$ cat config.mk
export PLATFORM = asap7
export DESIGN_NAME = vram_port_arbiter
export DESIGN_NICKNAME = d
export VERILOG_FILES = /design/src/rtl/vram_port_arbiter.sv
export SDC_FILE = /design/constraint.sdc
export NUM_CORES = 1
export LEC_CHECK = 0
export ABC_CLOCK_PERIOD_IN_PS = 240
export BUFFER_PORTS_ARGS = -buffer_cell BUFx2_ASAP7_75t_R
export CORE_MARGIN = 1.2
export CORE_UTILIZATION = 49
export CORNER = BC
export CTS_CLUSTER_DIAMETER = 8
export CTS_CLUSTER_SIZE = 14
export DETAILED_ROUTE_END_ITERATION = 8
export GPL_TIMING_DRIVEN = 0
export PLACE_DENSITY = 0.82
export SETUP_SLACK_MARGIN = 40.0
export SLEW_MARGIN = 15
export SYNTH_ARGS = -nofsm -noshare
export SYNTH_HDL_FRONTEND = slang
export SYNTH_SLANG_ARGS = --single-unit
$ cat constraint.sdc
# times in ps, capacitances in fF
create_clock -name axi_aclk -period 240 [get_ports axi_aclk]
set_input_delay 72 -clock axi_aclk [delete_from_list [all_inputs] [get_ports axi_aclk]]
set_output_delay 72 -clock axi_aclk [all_outputs]
set_load 3 [all_outputs]
$ cat src/rtl/vram_port_arbiter.sv
// Arbitrates the single VRAM BRAM port between video character fetch (strict priority)
// and the register-bus access path. Define ARB_STALL_COUNT_EN to build the stall counter.
module vram_port_arbiter #(
    parameter int VRAM_WORDS = 1200,
    parameter int AW         = 11,
    parameter int STALL_W    = 16
) (
    input  logic               axi_aclk,
    input  logic               axi_aresetn,
    input  logic               vid_req,
    input  logic [AW-1:0]      vid_addr,
    output logic               vid_rvalid,
    output logic [31:0]        vid_rdata,
    input  logic               bus_valid,
    output logic               bus_ready,
    input  logic               bus_we,
    input  logic [AW-1:0]      bus_addr,
    input  logic [31:0]        bus_wdata,
    input  logic [3:0]         bus_wstrb,
    output logic               bus_wack,
    output logic               bus_rvalid,
    input  logic               bus_rready,
    output logic [31:0]        bus_rdata,
    output logic               bus_err,
    output logic               mem_en,
    output logic [3:0]         mem_we,
    output logic [AW-1:0]      mem_addr,
    output logic [31:0]        mem_wdata,
    input  logic [31:0]        mem_rdata,
    output logic [STALL_W-1:0] stall_cnt
);

    typedef enum logic [2:0] {IDLE, WR, RD1, RD2, RV} state_t;

    localparam logic [AW:0] WORDS_L = VRAM_WORDS[AW:0];

    state_t state;
    logic   bus_hs;
    logic   oor;
    logic   err_p0;
    logic   vid_vld_p0;

    assign bus_ready = bus_valid && !vid_req && (state == IDLE);
    assign bus_hs    = bus_valid && bus_ready;
    assign oor       = ({1'b0, bus_addr} >= WORDS_L);
    assign vid_rdata = vid_rvalid ? mem_rdata : 32'd0;

    always_ff @(posedge axi_aclk or negedge axi_aresetn) begin
        if (!axi_aresetn) begin
            state      <= IDLE;
            err_p0     <= 1'b0;
            vid_vld_p0 <= 1'b0;
            vid_rvalid <= 1'b0;
            bus_wack   <= 1'b0;
            bus_rvalid <= 1'b0;
            bus_rdata  <= 32'd0;
            bus_err    <= 1'b0;
            mem_en     <= 1'b0;
            mem_we     <= 4'd0;
            mem_addr   <= '0;
            mem_wdata  <= 32'd0;
        end else begin
            mem_en     <= 1'b0;
            mem_we     <= 4'd0;
            bus_wack   <= 1'b0;
            // stage p0: port grant; p1: BRAM access; p2: read data on mem_rdata
            vid_vld_p0 <= vid_req;
            vid_rvalid <= vid_vld_p0;
            if (vid_req) begin
                mem_en   <= 1'b1;
                mem_addr <= vid_addr;
            end else if (bus_hs && !oor) begin
                mem_en    <= 1'b1;
                mem_addr  <= bus_addr;
                mem_we    <= bus_we ? bus_wstrb : 4'd0;
                mem_wdata <= bus_wdata;
            end
            case (state)
                IDLE: begin
                    if (bus_hs) begin
                        err_p0 <= oor;
                        if (bus_we) begin
                            state    <= WR;
                            bus_wack <= 1'b1;
                            bus_err  <= oor;
                        end else begin
                            state <= RD1;
                        end
                    end
                end
                WR: begin
                    state   <= IDLE;
                    bus_err <= 1'b0;
                end
                RD1: state <= RD2;
                RD2: begin
                    // out-of-range reads never touched the BRAM, so mem_rdata is not ours
                    bus_rdata  <= err_p0 ? 32'd0 : mem_rdata;
                    bus_err    <= err_p0;
                    bus_rvalid <= 1'b1;
                    state      <= RV;
                end
                RV: begin
                    if (bus_rready) begin
                        bus_rvalid <= 1'b0;
                        bus_err    <= 1'b0;
                        state      <= IDLE;
                    end
                end
                default: state <= IDLE;
            endcase
        end
    end

`ifdef ARB_STALL_COUNT_EN
    logic [STALL_W-1:0] stall_q;

    always_ff @(posedge axi_aclk or negedge axi_aresetn) begin
        if (!axi_aresetn) begin
            stall_q <= '0;
        end else if (bus_hs && !bus_wack && !bus_rvalid) begin
            stall_q <= '0;
        end else if (bus_valid && !bus_ready && (state == IDLE) && (stall_q != '1)) begin
            stall_q <= stall_q + 1'b1;
        end
    end

    assign stall_cnt = stall_q;
`else
    assign stall_cnt = '0;
`endif

endmodule

## Word-level counts from Yosys, hierarchy flattened

Index checks and enable logic that the tools add are counted.

| cells by class | value |
|---|---|
| bitwise logic cells | 1 |
| $lt $le $gt $ge | 1 |
| reduce and logical (&&, ||, !) cells | 15 |
| mux-type cells | 21 |
| equality and inequality tests | 7 |

Operators by type and width:

| operator | number |
|---|---|
| $mux 32 | 2 |
| $mux 11 | 2 |
| $mux 4 | 3 |
| $pmux 3 s4 | 1 |
| $ge 11x11->1 const B | 1 |
| $mux 1 | 8 |
| $reduce_and 2->1 | 4 |
| $eq 3x2->1 const B | 2 |
| $mux 3 | 2 |
| $ne 2x2->1 const B | 3 |
| $logic_and 1x1->1 | 4 |
| $pmux 1 s4 | 1 |
| $reduce_and 4->1 | 1 |
| $reduce_bool 2->1 | 2 |
| $reduce_bool 4->1 | 1 |
| $eq 3x1->1 const B | 1 |
| $eq 3x3->1 const B | 1 |
| $logic_not 3->1 | 1 |
| $logic_not 1->1 | 2 |
| $mux 2 | 1 |
| $pmux 1 s2 | 1 |
| $not 1->1 | 1 |

| word-level totals | value |
|---|---|
| bits in registers | 89 |
| word-level logic and storage cells | 57 |

## Depth between registers and ports, before layout

Gate-level depths: netlist of the first run.

| logic depth | value |
|---|---|
| depth after elaboration | 7 |
| depth in mapped cells | 7 |
| depth with buffers taken out | 4 |

## Least setup slack after synthesis of the first run

OpenSTA, ideal clock, no wires.

| timing | value |
|---|---|
| path type | in2out |
| from | input port bus_valid |
| to | output port bus_ready |
| data arrival time | 149.0 ps |
| data required time | 168.0 ps |
| cell stages on the path | 4 |
| slack | 19.0 ps |
| path through | AND2x4 > AND4x2 > BUFx6f > BUFx12f |

| on the way | value |
|---|---|
| cells in the longest elaborated chain, start to end | 2 |

Ends and longest elaborated chain:

| item | line | RTL |
|---|---|---|
| start: declaration | 14 | `input logic bus_valid,` |
| $logic_and 1x1->1 (2 in a row) | 43 | `assign bus_ready = bus_valid && !vid_req && (state == IDLE);` |
| end: declaration | 15 | `output logic bus_ready,` |

Every way passes these cells.

## Worst setup path after layout of the first run

| timing | value |
|---|---|
| from | register state[2] |
| to | output port bus_ready |

| on the way | value |
|---|---|
| cells in the longest elaborated chain, start to end | 2 |

Ends and longest elaborated chain:

| item | line | RTL |
|---|---|---|
| start: declaration | 37 | `state_t state;` |
| start signal: assignment | 50 | `state <= IDLE;` |
| start signal: assignment | 83 | `state <= WR;` |
| start signal: assignment | 87 | `state <= RD1;` |
| $logic_not 3->1 | 43 |  |
| $logic_and 1x1->1 | 43 |  |

Every way passes these cells.

==> impl_metrics.env, run 1 <==
export IMPL_syn_area_sq_um=64.79
export IMPL_worstHoldPathCells=1
export IMPL_setup_tns_ps=-19.23
export IMPL_drive_gt1_frac=0.4382
export IMPL_synth_area_leader_cell="DFFASRHQNx1"
export IMPL_cts_tree="built"
export IMPL_skew_ps=2.419
export IMPL_areaGrowthSynthToFinish_pct=47.64
export IMPL_worst_ep_arrival_time_ps=187
export IMPL_clock_sinks=89
export IMPL_die_width_um=13.90
export IMPL_diodes=0
export IMPL_wl_um=1774
export IMPL_holdWs_ps=30.64
export IMPL_synth_seq_cells=89
export IMPL_cts_root_buf="BUFx4"
export IMPL_cts_buffers=9
export IMPL_cp_slowest_stage_delay_ps=44
export IMPL_synth_top_area_frac=0.5207
export IMPL_min_delay_start="vid_vld_p0"
export IMPL_final_min_clock_period_ps=259.2
export IMPL_ys_seq_area_frac=0.5207
export IMPL_setup_ws_ps=-19.23
export IMPL_timing_fmax_ghz=3.858
export IMPL_grt_pass1_vias=5424
export IMPL_timing_slew_headroom=0.6200
export IMPL_critPathKind="flop to output pin"
export IMPL_boundaryPins=229
export IMPL_setup_viol=1
export IMPL_tightestPinTransition_ps=121.6
export IMPL_fin_crit_sh=1.080
export IMPL_synthArstFlopShare=1.000
export IMPL_syn_area_per_cell_sq_um=0.1376
export IMPL_port_buffers=212
export IMPL_core_sq_um=129.8
export IMPL_grt_pass1_wl_um=2766
export IMPL_die_area_sq_um=193.2
export IMPL_reg2reg_from="state[2]"
export IMPL_gr_total_overflow=0
export IMPL_clockBufferDepth=2
export IMPL_die_height_um=13.90
export IMPL_grt_max_degree=38
export IMPL_wl_per_cell_um=1.969
export IMPL_violations="negative setup slack"
export IMPL_syn_inst=471
export IMPL_cts_max_level=3
export IMPL_dr_pass1_iters=3
export IMPL_synthFlopType="DFFASRHQNx1"
export IMPL_hold_viol_final=0
export IMPL_r2r_end="mem_wdata[4]"
export IMPL_clkTransAtPathRegs_ps=18
export IMPL_crit_path_top_delay_cell="DFFASRHQNx1"
export IMPL_std_cell_rows=42
export IMPL_critPathLaunchType="flop"
export IMPL_maxSlewViolCount=0
export IMPL_crit_chain="BUFx6f, AND2x4, AND4x2, BUFx6f, BUFx12f, BUFx6f"
export IMPL_ir_drop_uv=9726
export IMPL_hpwlAfterDp_um=1332
export IMPL_power_density_nw_per_um2=26300
export IMPL_status="finished, violations left"
export IMPL_yosysMostFrequentCell="INVx1"
export IMPL_critical_path_most_common_cell="BUFx6f"
export IMPL_netlist_top_cells_count="INVx1 (92), DFFASRHQNx1 (89), AND3x1 (70)"
export IMPL_reg2reg_slack_ps=41
export IMPL_leakage_nw=50.43
export IMPL_final_nets=908
export IMPL_cp_max_fo=2
export IMPL_min_to="vid_rvalid"
export IMPL_r2r_cells=8
export IMPL_fin_cells=901
export IMPL_end_kind="output pin"
export IMPL_synth_cell_type_count=29
export IMPL_utilization=0.7369
export IMPL_viasPerCell=6.245
export IMPL_via_count=5627
export IMPL_drc=0
export IMPL_place_inst=872
export IMPL_grt_usage=0.1114
export IMPL_drt_iter0_drc=131
export IMPL_ant_nets=0
export IMPL_required_ps=168
export IMPL_rsz0062_at_grt="true"
export IMPL_hp_class="flop to flop"
export IMPL_gp_congestion=0.5800
export IMPL_max_cap_viol_count=0
export IMPL_ys_warn_count=1
export IMPL_start_util=0.4991
export IMPL_clk_latency_ps=47
export IMPL_synth_area_leaders="DFFASRHQNx1 (52%), AND3x1 (9.5%), AO21x1 (9.2%), INVx1 (6.2%), BUFx2 (4.8%)"
-- metal layers --
layer,part of all wire,global-route usage,routed length (um)
M5,0.059,0.04594,104
M3,0.47,0.2174,831
M7,0,0,0
M6,0,0,0
M4,0.14,0.05314,242
M2,0.34,0.2341,595
-- placed cells by master, fill, tap and decap left out, drive strengths merged --
cell and count:
TIELO 16, AND4 2, AND5 9, INV 94, AND3 70, OA21 5
OAI21 1, OA221 1, NOR2 2, AND2 37, BUF 293, OA22 8
AOI211 2, AOI21 11, AO21 78, OR3 2, NAND2 3, DFFASRHQN 89
TIEHI 89, AO22 1, AO221 3, AOI22 1
-- critical path, delay by kind of cell, from the launching register on --
kind / cells / cell delay [ps]
buf+inv: 4 / 52
flops: 1 / 44
simple gates: 2 / 42
-- what timing repair did --
item	in CTS	in global routing
setup buffers	5	5
pin swaps	10	10
gates cloned	3	0
resized for setup	121	4
hold buffers	0	0
endpoints found under the setup margin	34	49
-- how the worst max path moves through the flow --
stage | cells after the start | to | slack [ps] | startpoint
finish | 6 | bus_ready | -19 | state[2]
global route | 6 | bus_ready | -25 | state[2]
CTS | 6 | bus_ready | -20 | state[2]
detailed placement | 6 | bus_ready | -33 | vid_req
global placement | 6 | bus_ready | -33 | vid_req
floorplan | 4 | bus_ready | 19 | bus_valid
-- layout make-up --
class,instances,area (sq um)
timing repair buffer,227,19.99
clock buffer,15,1.720
buffer,51,4.403
tap,84,2.449
inverter,93,4.112
tie,105,4.593
sequential,89,33.74
clock inverter,1,0.08748
multi-input combinational,236,24.57
fill,637,34.16
-- per-stage QoR --
step                cell area (sq um)  total power [mW]  setup slack, ps
global route                    95.66             2.598           -25.48
finish                          95.66             2.515           -19.23
CTS                             95.12             2.502           -20.41
detailed placement              87.79             2.105           -32.68
floorplan                       69.30             1.730            18.95
global placement                87.20             2.087           -32.52
-- cell families (layout without fill, tap and decap cells) --
family | count (synthesis) | after routing | synth area share
AND/OR/NAND/NOR | 125 | 125 | 0.1753
other | 2 | 105 | 0.001350
flip-flops | 89 | 89 | 0.5207
buffers and inverters | 144 | 387 | 0.1276
AO/OA/AOI/OAI | 111 | 111 | 0.1751
-- where the power goes --
part	internal, mW	total, mW	leakage (nW)	switching, mW
Sequential	0.787	0.856	9.94	0.0689
Clock	0.173	0.354	1.41	0.181
Combinational	0.587	1.31	39.1	0.718
Total	1.55	2.52	50.4	0.968
-- registers in the layout, indices dropped and copies added (netlist names) --
name        flops
vid_vld_p0      1
mem_addr       11
vid_rvalid      1
err_p0          1
bus_rvalid      1
bus_wack        1
mem_we          4
mem_wdata      32
state           3
bus_err         1
bus_rdata      32
mem_en          1
Power figures use the tool's default switching activity.
==> inputs of run 2 (changes only) <==
Settings changed: SETUP_SLACK_MARGIN 40.0 to unset.
==> run 2 against run 1 <==
Effect of this change:
- the run now ends clean
- flip-flop and latch count stayed put
- via count fell by 3.5%
- count of clock-buffer cells in the layout did not move
- register-to-register slack lost 12 ps
- clock power hardly changed
- utilization is 4.7 points lower
- sequential power about the same
- non-clock buffer count is 12 lower
- routed wire length shrank 8.4%
==> impl_metrics.env, run 2 (synthesized netlist as in run 1, its figures left out) <==
export IMPL_drc=0
export IMPL_rsz0062_at_grt="true"
export IMPL_die_width_um=13.90
export IMPL_dr_pass1_iters=3
export IMPL_gr_total_overflow=0
export IMPL_die_height_um=13.90
export IMPL_cts_root_buf="BUFx4"
export IMPL_grt_usage=0.1030
export IMPL_cp_max_fo=10
export IMPL_min_to="vid_vld_p0"
export IMPL_r2r_cells=7
export IMPL_r2r_end="mem_wdata[4]"
export IMPL_boundaryPins=229
export IMPL_diodes=0
export IMPL_tightestPinTransition_ps=123.2
export IMPL_drive_gt1_frac=0.4298
export IMPL_reg2reg_slack_ps=30
export IMPL_port_buffers=212
export IMPL_critPathLaunchType="flop"
export IMPL_cts_max_level=3
export IMPL_drt_iter0_drc=127
export IMPL_place_area_sq_um=87.79
export IMPL_clkTransAtPathRegs_ps=19
export IMPL_core_sq_um=129.8
export IMPL_setup_ws_ps=7.250
export IMPL_skew_ps=2.418
export IMPL_areaGrowthSynthToFinish_pct=38.19
export IMPL_start_util=0.4991
export IMPL_std_cell_rows=42
export IMPL_timing_slew_headroom=0.6149
export IMPL_comb_power_share=0.503
export IMPL_ir_drop_uv=9680
export IMPL_timing_fmax_ghz=4.296
export IMPL_required_ps=168
export IMPL_worstHoldPathCells=1
export IMPL_via_count=5429
export IMPL_grt_max_degree=38
export IMPL_setup_viol=0
export IMPL_cp_slowest_stage_delay_ps=44
export IMPL_reg2reg_from="state[2]"
export IMPL_crit_chain="INVx2, BUFx3, AND2x2, BUFx2"
export IMPL_design_area_sq_um=89.54
export IMPL_status="complete, no violations"
export IMPL_cts_buffers=9
export IMPL_hp_class="input port to flop"
export IMPL_p_int_mw=1.495
export IMPL_largestRegisters="bus_rdata x32, mem_wdata x32, mem_addr x11"
export IMPL_die_area_sq_um=193.2
export IMPL_grt_pass1_wl_um=2578
export IMPL_wl_per_cell_um=1.828
export IMPL_viasPerCell=6.107
export IMPL_worst_ep_arrival_time_ps=161
export IMPL_cts_tree="built"
export IMPL_ant_nets=0
export IMPL_max_cap_viol_count=0
export IMPL_swShare=0.3867
export IMPL_dpl_worst_slack_ps=-32.68
export IMPL_utilization=0.6897
export IMPL_layout_commonest_cell="BUFx2"
export IMPL_min_delay_start="vid_req"
export IMPL_final_min_clock_period_ps=232.8
export IMPL_wl_um=1625
export IMPL_end_kind="output pin"
export IMPL_grt_pass1_vias=5219
export IMPL_gp_congestion=0.5800
export IMPL_pwr_share_clk=0.144
export IMPL_clk_latency_ps=47
export IMPL_clock_sinks=89
export IMPL_power_density_nw_per_um2=27230
export IMPL_hold_viol_final=0
export IMPL_leakage_nw=42.58
export IMPL_postCtsHoldBufs=0
export IMPL_crit_path_top_delay_cell="DFFASRHQNx1"
export IMPL_final_nets=896
export IMPL_fin_crit_sh=0.9698
export IMPL_clockBufferDepth=2
export IMPL_critPathKind="flop to output pin"
export IMPL_hpwlAfterDp_um=1332
export IMPL_power_switching_mw=0.9429
export IMPL_seq_power_share=0.352
export IMPL_maxSlewViolCount=0
export IMPL_mostFrequentLayoutCells="BUFx2 (253), INVx1 (91), DFFASRHQNx1 (89), TIEHIx1 (89), AND3x1 (70)"
==> run 2: critical path: cells and delay by family (launching register included) <==
| kind | cells | cell delay, ps |
|---|---|---|
| buffers and inverters | 3 | 52 |
| and+or+nand+nor | 1 | 16 |
| DFF | 1 | 44 |
==> run 2: power by group through the flow <==
stage / sequential, mW / clock (mW) / combinational [mW]
floorplan: 0.863 / 0 / 0.867
global placement: 0.871 / 0 / 1.22
detailed placement: 0.874 / 0 / 1.23
CTS: 0.859 / 0.358 / 1.24
global route: 0.867 / 0.374 / 1.29
finish: 0.859 / 0.352 / 1.23
==> run 2: area by class of cell <==
class	instances	area [sq um]
Buffer	48	3.689
Clock inverter	1	0.08748
Timing Repair Buffer	218	16.46
Multi-Input combinational cell	236	22.70
Fill cell	693	40.28
Sequential cell	89	33.74
Clock buffer	15	1.720
Tap cell	84	2.449
Tie cell	105	4.593
Inverter	93	4.097
==> run 2: how the worst max path moves through the flow <==
stage,start,end,slack [ps],cells after the start
after floorplan,bus_valid,bus_ready,19,4
after global placement,vid_req,bus_ready,-33,6
after detailed placement,vid_req,bus_ready,-33,6
after CTS,state[2],bus_ready,-9,5
after global routing,vid_rvalid,vid_rdata[17],-0.8,4
final,vid_rvalid,vid_rdata[15],7,4
==> run 2: layer usage <==
metal | wire, um | up-vias | track usage
M7 | 0 | - | 0
M6 | 0 | 0 | 0
M5 | 109 | 2 | 0.04722
M4 | 227 | 117 | 0.05109
M3 | 718 | 458 | 0.1901
M2 | 570 | 2795 | 0.2237
M1 | - | 2057 | -
==> run 2: timing repair <==
item | CTS | global route
resized for setup | 6 | 2
hold endpoints to repair | 0 | 0
setup buffers | 4 | 0
endpoints found under the setup margin | 30 | 14
==> run 2: metrics by stage <==
stage	total power [mW]	instances	TNS (ps)	hold WS [ps]
global placement	2.087	870	-32.52	31.24
finish	2.438	889	0	30.52
floorplan	1.730	574	0	30.83
detailed placement	2.105	872	-32.68	31.70
CTS	2.459	891	-8.782	29.32
global route	2.526	889	-2.473	27.34
==> inputs of run 3 (changes only) <==
Settings changed: ABC_AREA set to 1, PLACE_DENSITY 0.82 to unset, PLACE_DENSITY_LB_ADDON set to 0.2.
==> run 3 against run 2 <==
Effect of this change:
- via count decreased by 5.1%
- die area up 0.91%
- combinational power fell by 11%
- register-to-register slack gained 9.9 ps
- final cell count is 1.1% higher
- total power shrank 6.2%
- cell area up 1.1%
- clock skew rose by 0.16 ps
- critical path depth is the same
- critical endpoint is now vid_rdata[29]
- largest power group unchanged
==> impl_metrics.env, run 3 <==
export IMPL_gp_congestion=0.5542
export IMPL_viasPerCell=5.729
export IMPL_syn_inst=477
export IMPL_worst_ep_arrival_time_ps=161
export IMPL_r2r_end="bus_rdata[20]"
export IMPL_start_util=0.5022
export IMPL_synthArstFlopShare=1.000
export IMPL_port_buffers=212
export IMPL_status="complete, no violations"
export IMPL_critPathLaunchType="flop"
export IMPL_cts_buffers=9
export IMPL_ir_drop_uv=9197
export IMPL_areaGrowthSynthToFinish_pct=38.17
export IMPL_grt_usage=0.09708
export IMPL_wl_per_cell_um=1.721
export IMPL_cts_root_buf="BUFx4"
export IMPL_drc=0
export IMPL_mostFrequentLayoutCells="BUFx2 (241), INVx1 (91), DFFASRHQNx1 (89), TIEHIx1 (89), NAND2x1 (62)"
export IMPL_yosysMostFrequentCell="INVx1"
export IMPL_leakage_nw=45.00
export IMPL_drive_gt1_frac=0.4147
export IMPL_synth_top_area_frac=0.5150
export IMPL_die_area_sq_um=194.9
export IMPL_netlist_top_cells_count="INVx1 (92), DFFASRHQNx1 (89), NAND2x1 (62)"
export IMPL_max_cap_viol_count=0
export IMPL_final_nets=907
export IMPL_syn_area_sq_um=65.51
export IMPL_timing_fmax_ghz=4.284
export IMPL_tightestPinTransition_ps=73.48
export IMPL_cp_max_fo=10
export IMPL_timing_slew_headroom=0.7704
export IMPL_reg2reg_from="state[2]"
export IMPL_gr_total_overflow=0
export IMPL_r2r_cells=6
export IMPL_synthFlopType="DFFASRHQNx1"
export IMPL_layout_commonest_cell="BUFx2"
export IMPL_clockBufferDepth=2
export IMPL_worstHoldPathCells=1
export IMPL_drt_iter0_drc=65
export IMPL_power_density_nw_per_um2=25260
export IMPL_synth_seq_cells=89
export IMPL_die_width_um=13.96
export IMPL_largestRegisters="bus_rdata x32, mem_wdata x32, mem_addr x11"
export IMPL_syn_area_per_cell_sq_um=0.1373
export IMPL_ys_seq_area_frac=0.5150
export IMPL_grt_pass1_wl_um=2424
export IMPL_required_ps=168
export IMPL_min_to="vid_vld_p0"
export IMPL_setup_viol=0
export IMPL_fin_crit_sh=0.9725
export IMPL_hpwlAfterDp_um=1286
export IMPL_via_count=5150
export IMPL_cts_tree="built"
export IMPL_seqCellArea_sq_um=33.74
export IMPL_reg2reg_slack_ps=40
export IMPL_synth_area_leader_cell="DFFASRHQNx1"
export IMPL_final_min_clock_period_ps=233.4
export IMPL_hold_viol_final=0
export IMPL_maxSlewViolCount=0
export IMPL_diodes=0
export IMPL_core_sq_um=130.4
export IMPL_synth_cell_type_count=23
export IMPL_critPathKind="flop to output pin"
export IMPL_skew_ps=2.576
export IMPL_hp_class="input port to flop"
export IMPL_grt_max_degree=38
export IMPL_synth_area_leaders="DFFASRHQNx1 (52%), NAND2x1 (8.3%), AND2x2 (7.2%), OAI21x1 (6.6%), INVx1 (6.1%)"
export IMPL_ant_nets=0
export IMPL_clk_latency_ps=47
export IMPL_std_cell_rows=42
export IMPL_ys_warn_count=1
export IMPL_rsz0062_at_grt="true"
export IMPL_place_inst=878
export IMPL_setup_tns_ps=0
export IMPL_clock_sinks=89
export IMPL_multi_input_area_sq_um=24.19
export IMPL_clkTransAtPathRegs_ps=19
export IMPL_die_height_um=13.96
export IMPL_end_kind="output pin"
export IMPL_min_delay_start="vid_req"
export IMPL_dr_pass1_iters=2
export IMPL_boundaryPins=229
export IMPL_fillers=758
export IMPL_cts_max_level=3
export IMPL_grt_pass1_vias=5000
export IMPL_fin_cells=899
export IMPL_wl_um=1547
run 3: cell count changes in the layout (fill, tap and decap cells not counted), sizes merged, moves of 4 or more:
| cell | delta |
|---|---|
| AND2 | +17 |
| AND3 | -34 |
| AND5 | -9 |
| AO21 | -45 |
| AOI21 | +4 |
| BUF | -10 |
| INV | +4 |
| NAND2 | +62 |
| NOR2 | +5 |
| OA21 | -4 |
| OA22 | -8 |
| OAI21 | +36 |
run 3: cell families after synthesis:
| kind of cell | Yosys count | share of synthesized area |
|---|---|---|
| AND/OR/NAND/NOR | 164 | 0.2257 |
| AO/OA/AOI/OAI | 88 | 0.1436 |
| buffers and inverters | 134 | 0.1144 |
| flip-flops | 89 | 0.5150 |
| other | 2 | 0.001335 |
run 3: metrics by stage:
| step | total power [mW] | hold WS [ps] | worst slack [ps] | util | cell area, sq um |
|---|---|---|---|---|---|
| after floorplan | 1.618 | 30.83 | 48.59 | - | 70.01 |
| after global placement | 1.969 | 31.20 | 13.29 | 0.6740 | 87.92 |
| after detailed placement | 1.988 | 31.29 | 11.21 | 0.6790 | 88.56 |
| after CTS | 2.283 | 26.79 | 0.6141 | 0.6913 | 90.16 |
| after global routing | 2.369 | 25.30 | -1.371 | 0.6939 | 90.51 |
| final | 2.286 | 28.53 | 6.592 | 0.6939 | 90.51 |
run 3: how the worst max path moves through the flow:
| stage | endpoint | from | cells after the start |
|---|---|---|---|
| floorplan | mem_wdata[0] | vid_req | 8 |
| global placement | mem_wdata[30] | vid_req | 9 |
| detailed placement | mem_wdata[2] | vid_req | 9 |
| CTS | bus_ready | state[2] | 3 |
| global route | vid_rdata[30] | vid_rvalid | 4 |
| finish | vid_rdata[29] | vid_rvalid | 4 |
run 3: report_power, final:
| group | leakage (nW) | internal, mW | switching, mW | total, mW |
|---|---|---|---|---|
| sequential | 9.90 | 0.779 | 0.127 | 0.906 |
| clock | 0.962 | 0.112 | 0.181 | 0.294 |
| combinational | 34.1 | 0.453 | 0.634 | 1.09 |
| total | 45.0 | 1.34 | 0.942 | 2.29 |
run 3: layer usage:
metal | vias to the layer above | GRT usage | wire length, um
M7 | - | 0 | 0
M6 | 0 | 0 | 0
M5 | 2 | 0.04869 | 107
M4 | 124 | 0.05167 | 212
M3 | 410 | 0.1813 | 701
M2 | 2626 | 0.2003 | 526
M1 | 1988 | - | -
run 3: final cells by class:
| cell class | instances | share of cell area |
|---|---|---|
| plain buffers | 39 | 0.03689 |
| clock buffers | 12 | 0.01256 |
| clock inverters | 3 | 0.002416 |
| inverters | 95 | 0.04655 |
| multi-input cells | 252 | 0.2672 |
| flip-flops and latches | 89 | 0.3727 |
| well taps | 84 | 0.02706 |
| tie cells | 105 | 0.05074 |
| repair buffers | 220 | 0.1838 |
run 3: worst max-delay path: stages, from the launching register on:
cell	delay [ps]
DFFASRHQNx1	44
INVx2	14
BUFx3	22
AND2x2	16
BUFx2	16
run 3: repair_timing:
| action | CTS | global route |
|---|---|---|
| endpoints found under the setup margin | 30 | 18 |
| pin swaps | 0 | 1 |
| hold buffers | 0 | 0 |
| setup buffers | 2 | 4 |
| hold endpoints to repair | 0 | 0 |
| gates cloned | 0 | 0 |
| gates resized for setup | 5 | 0 |
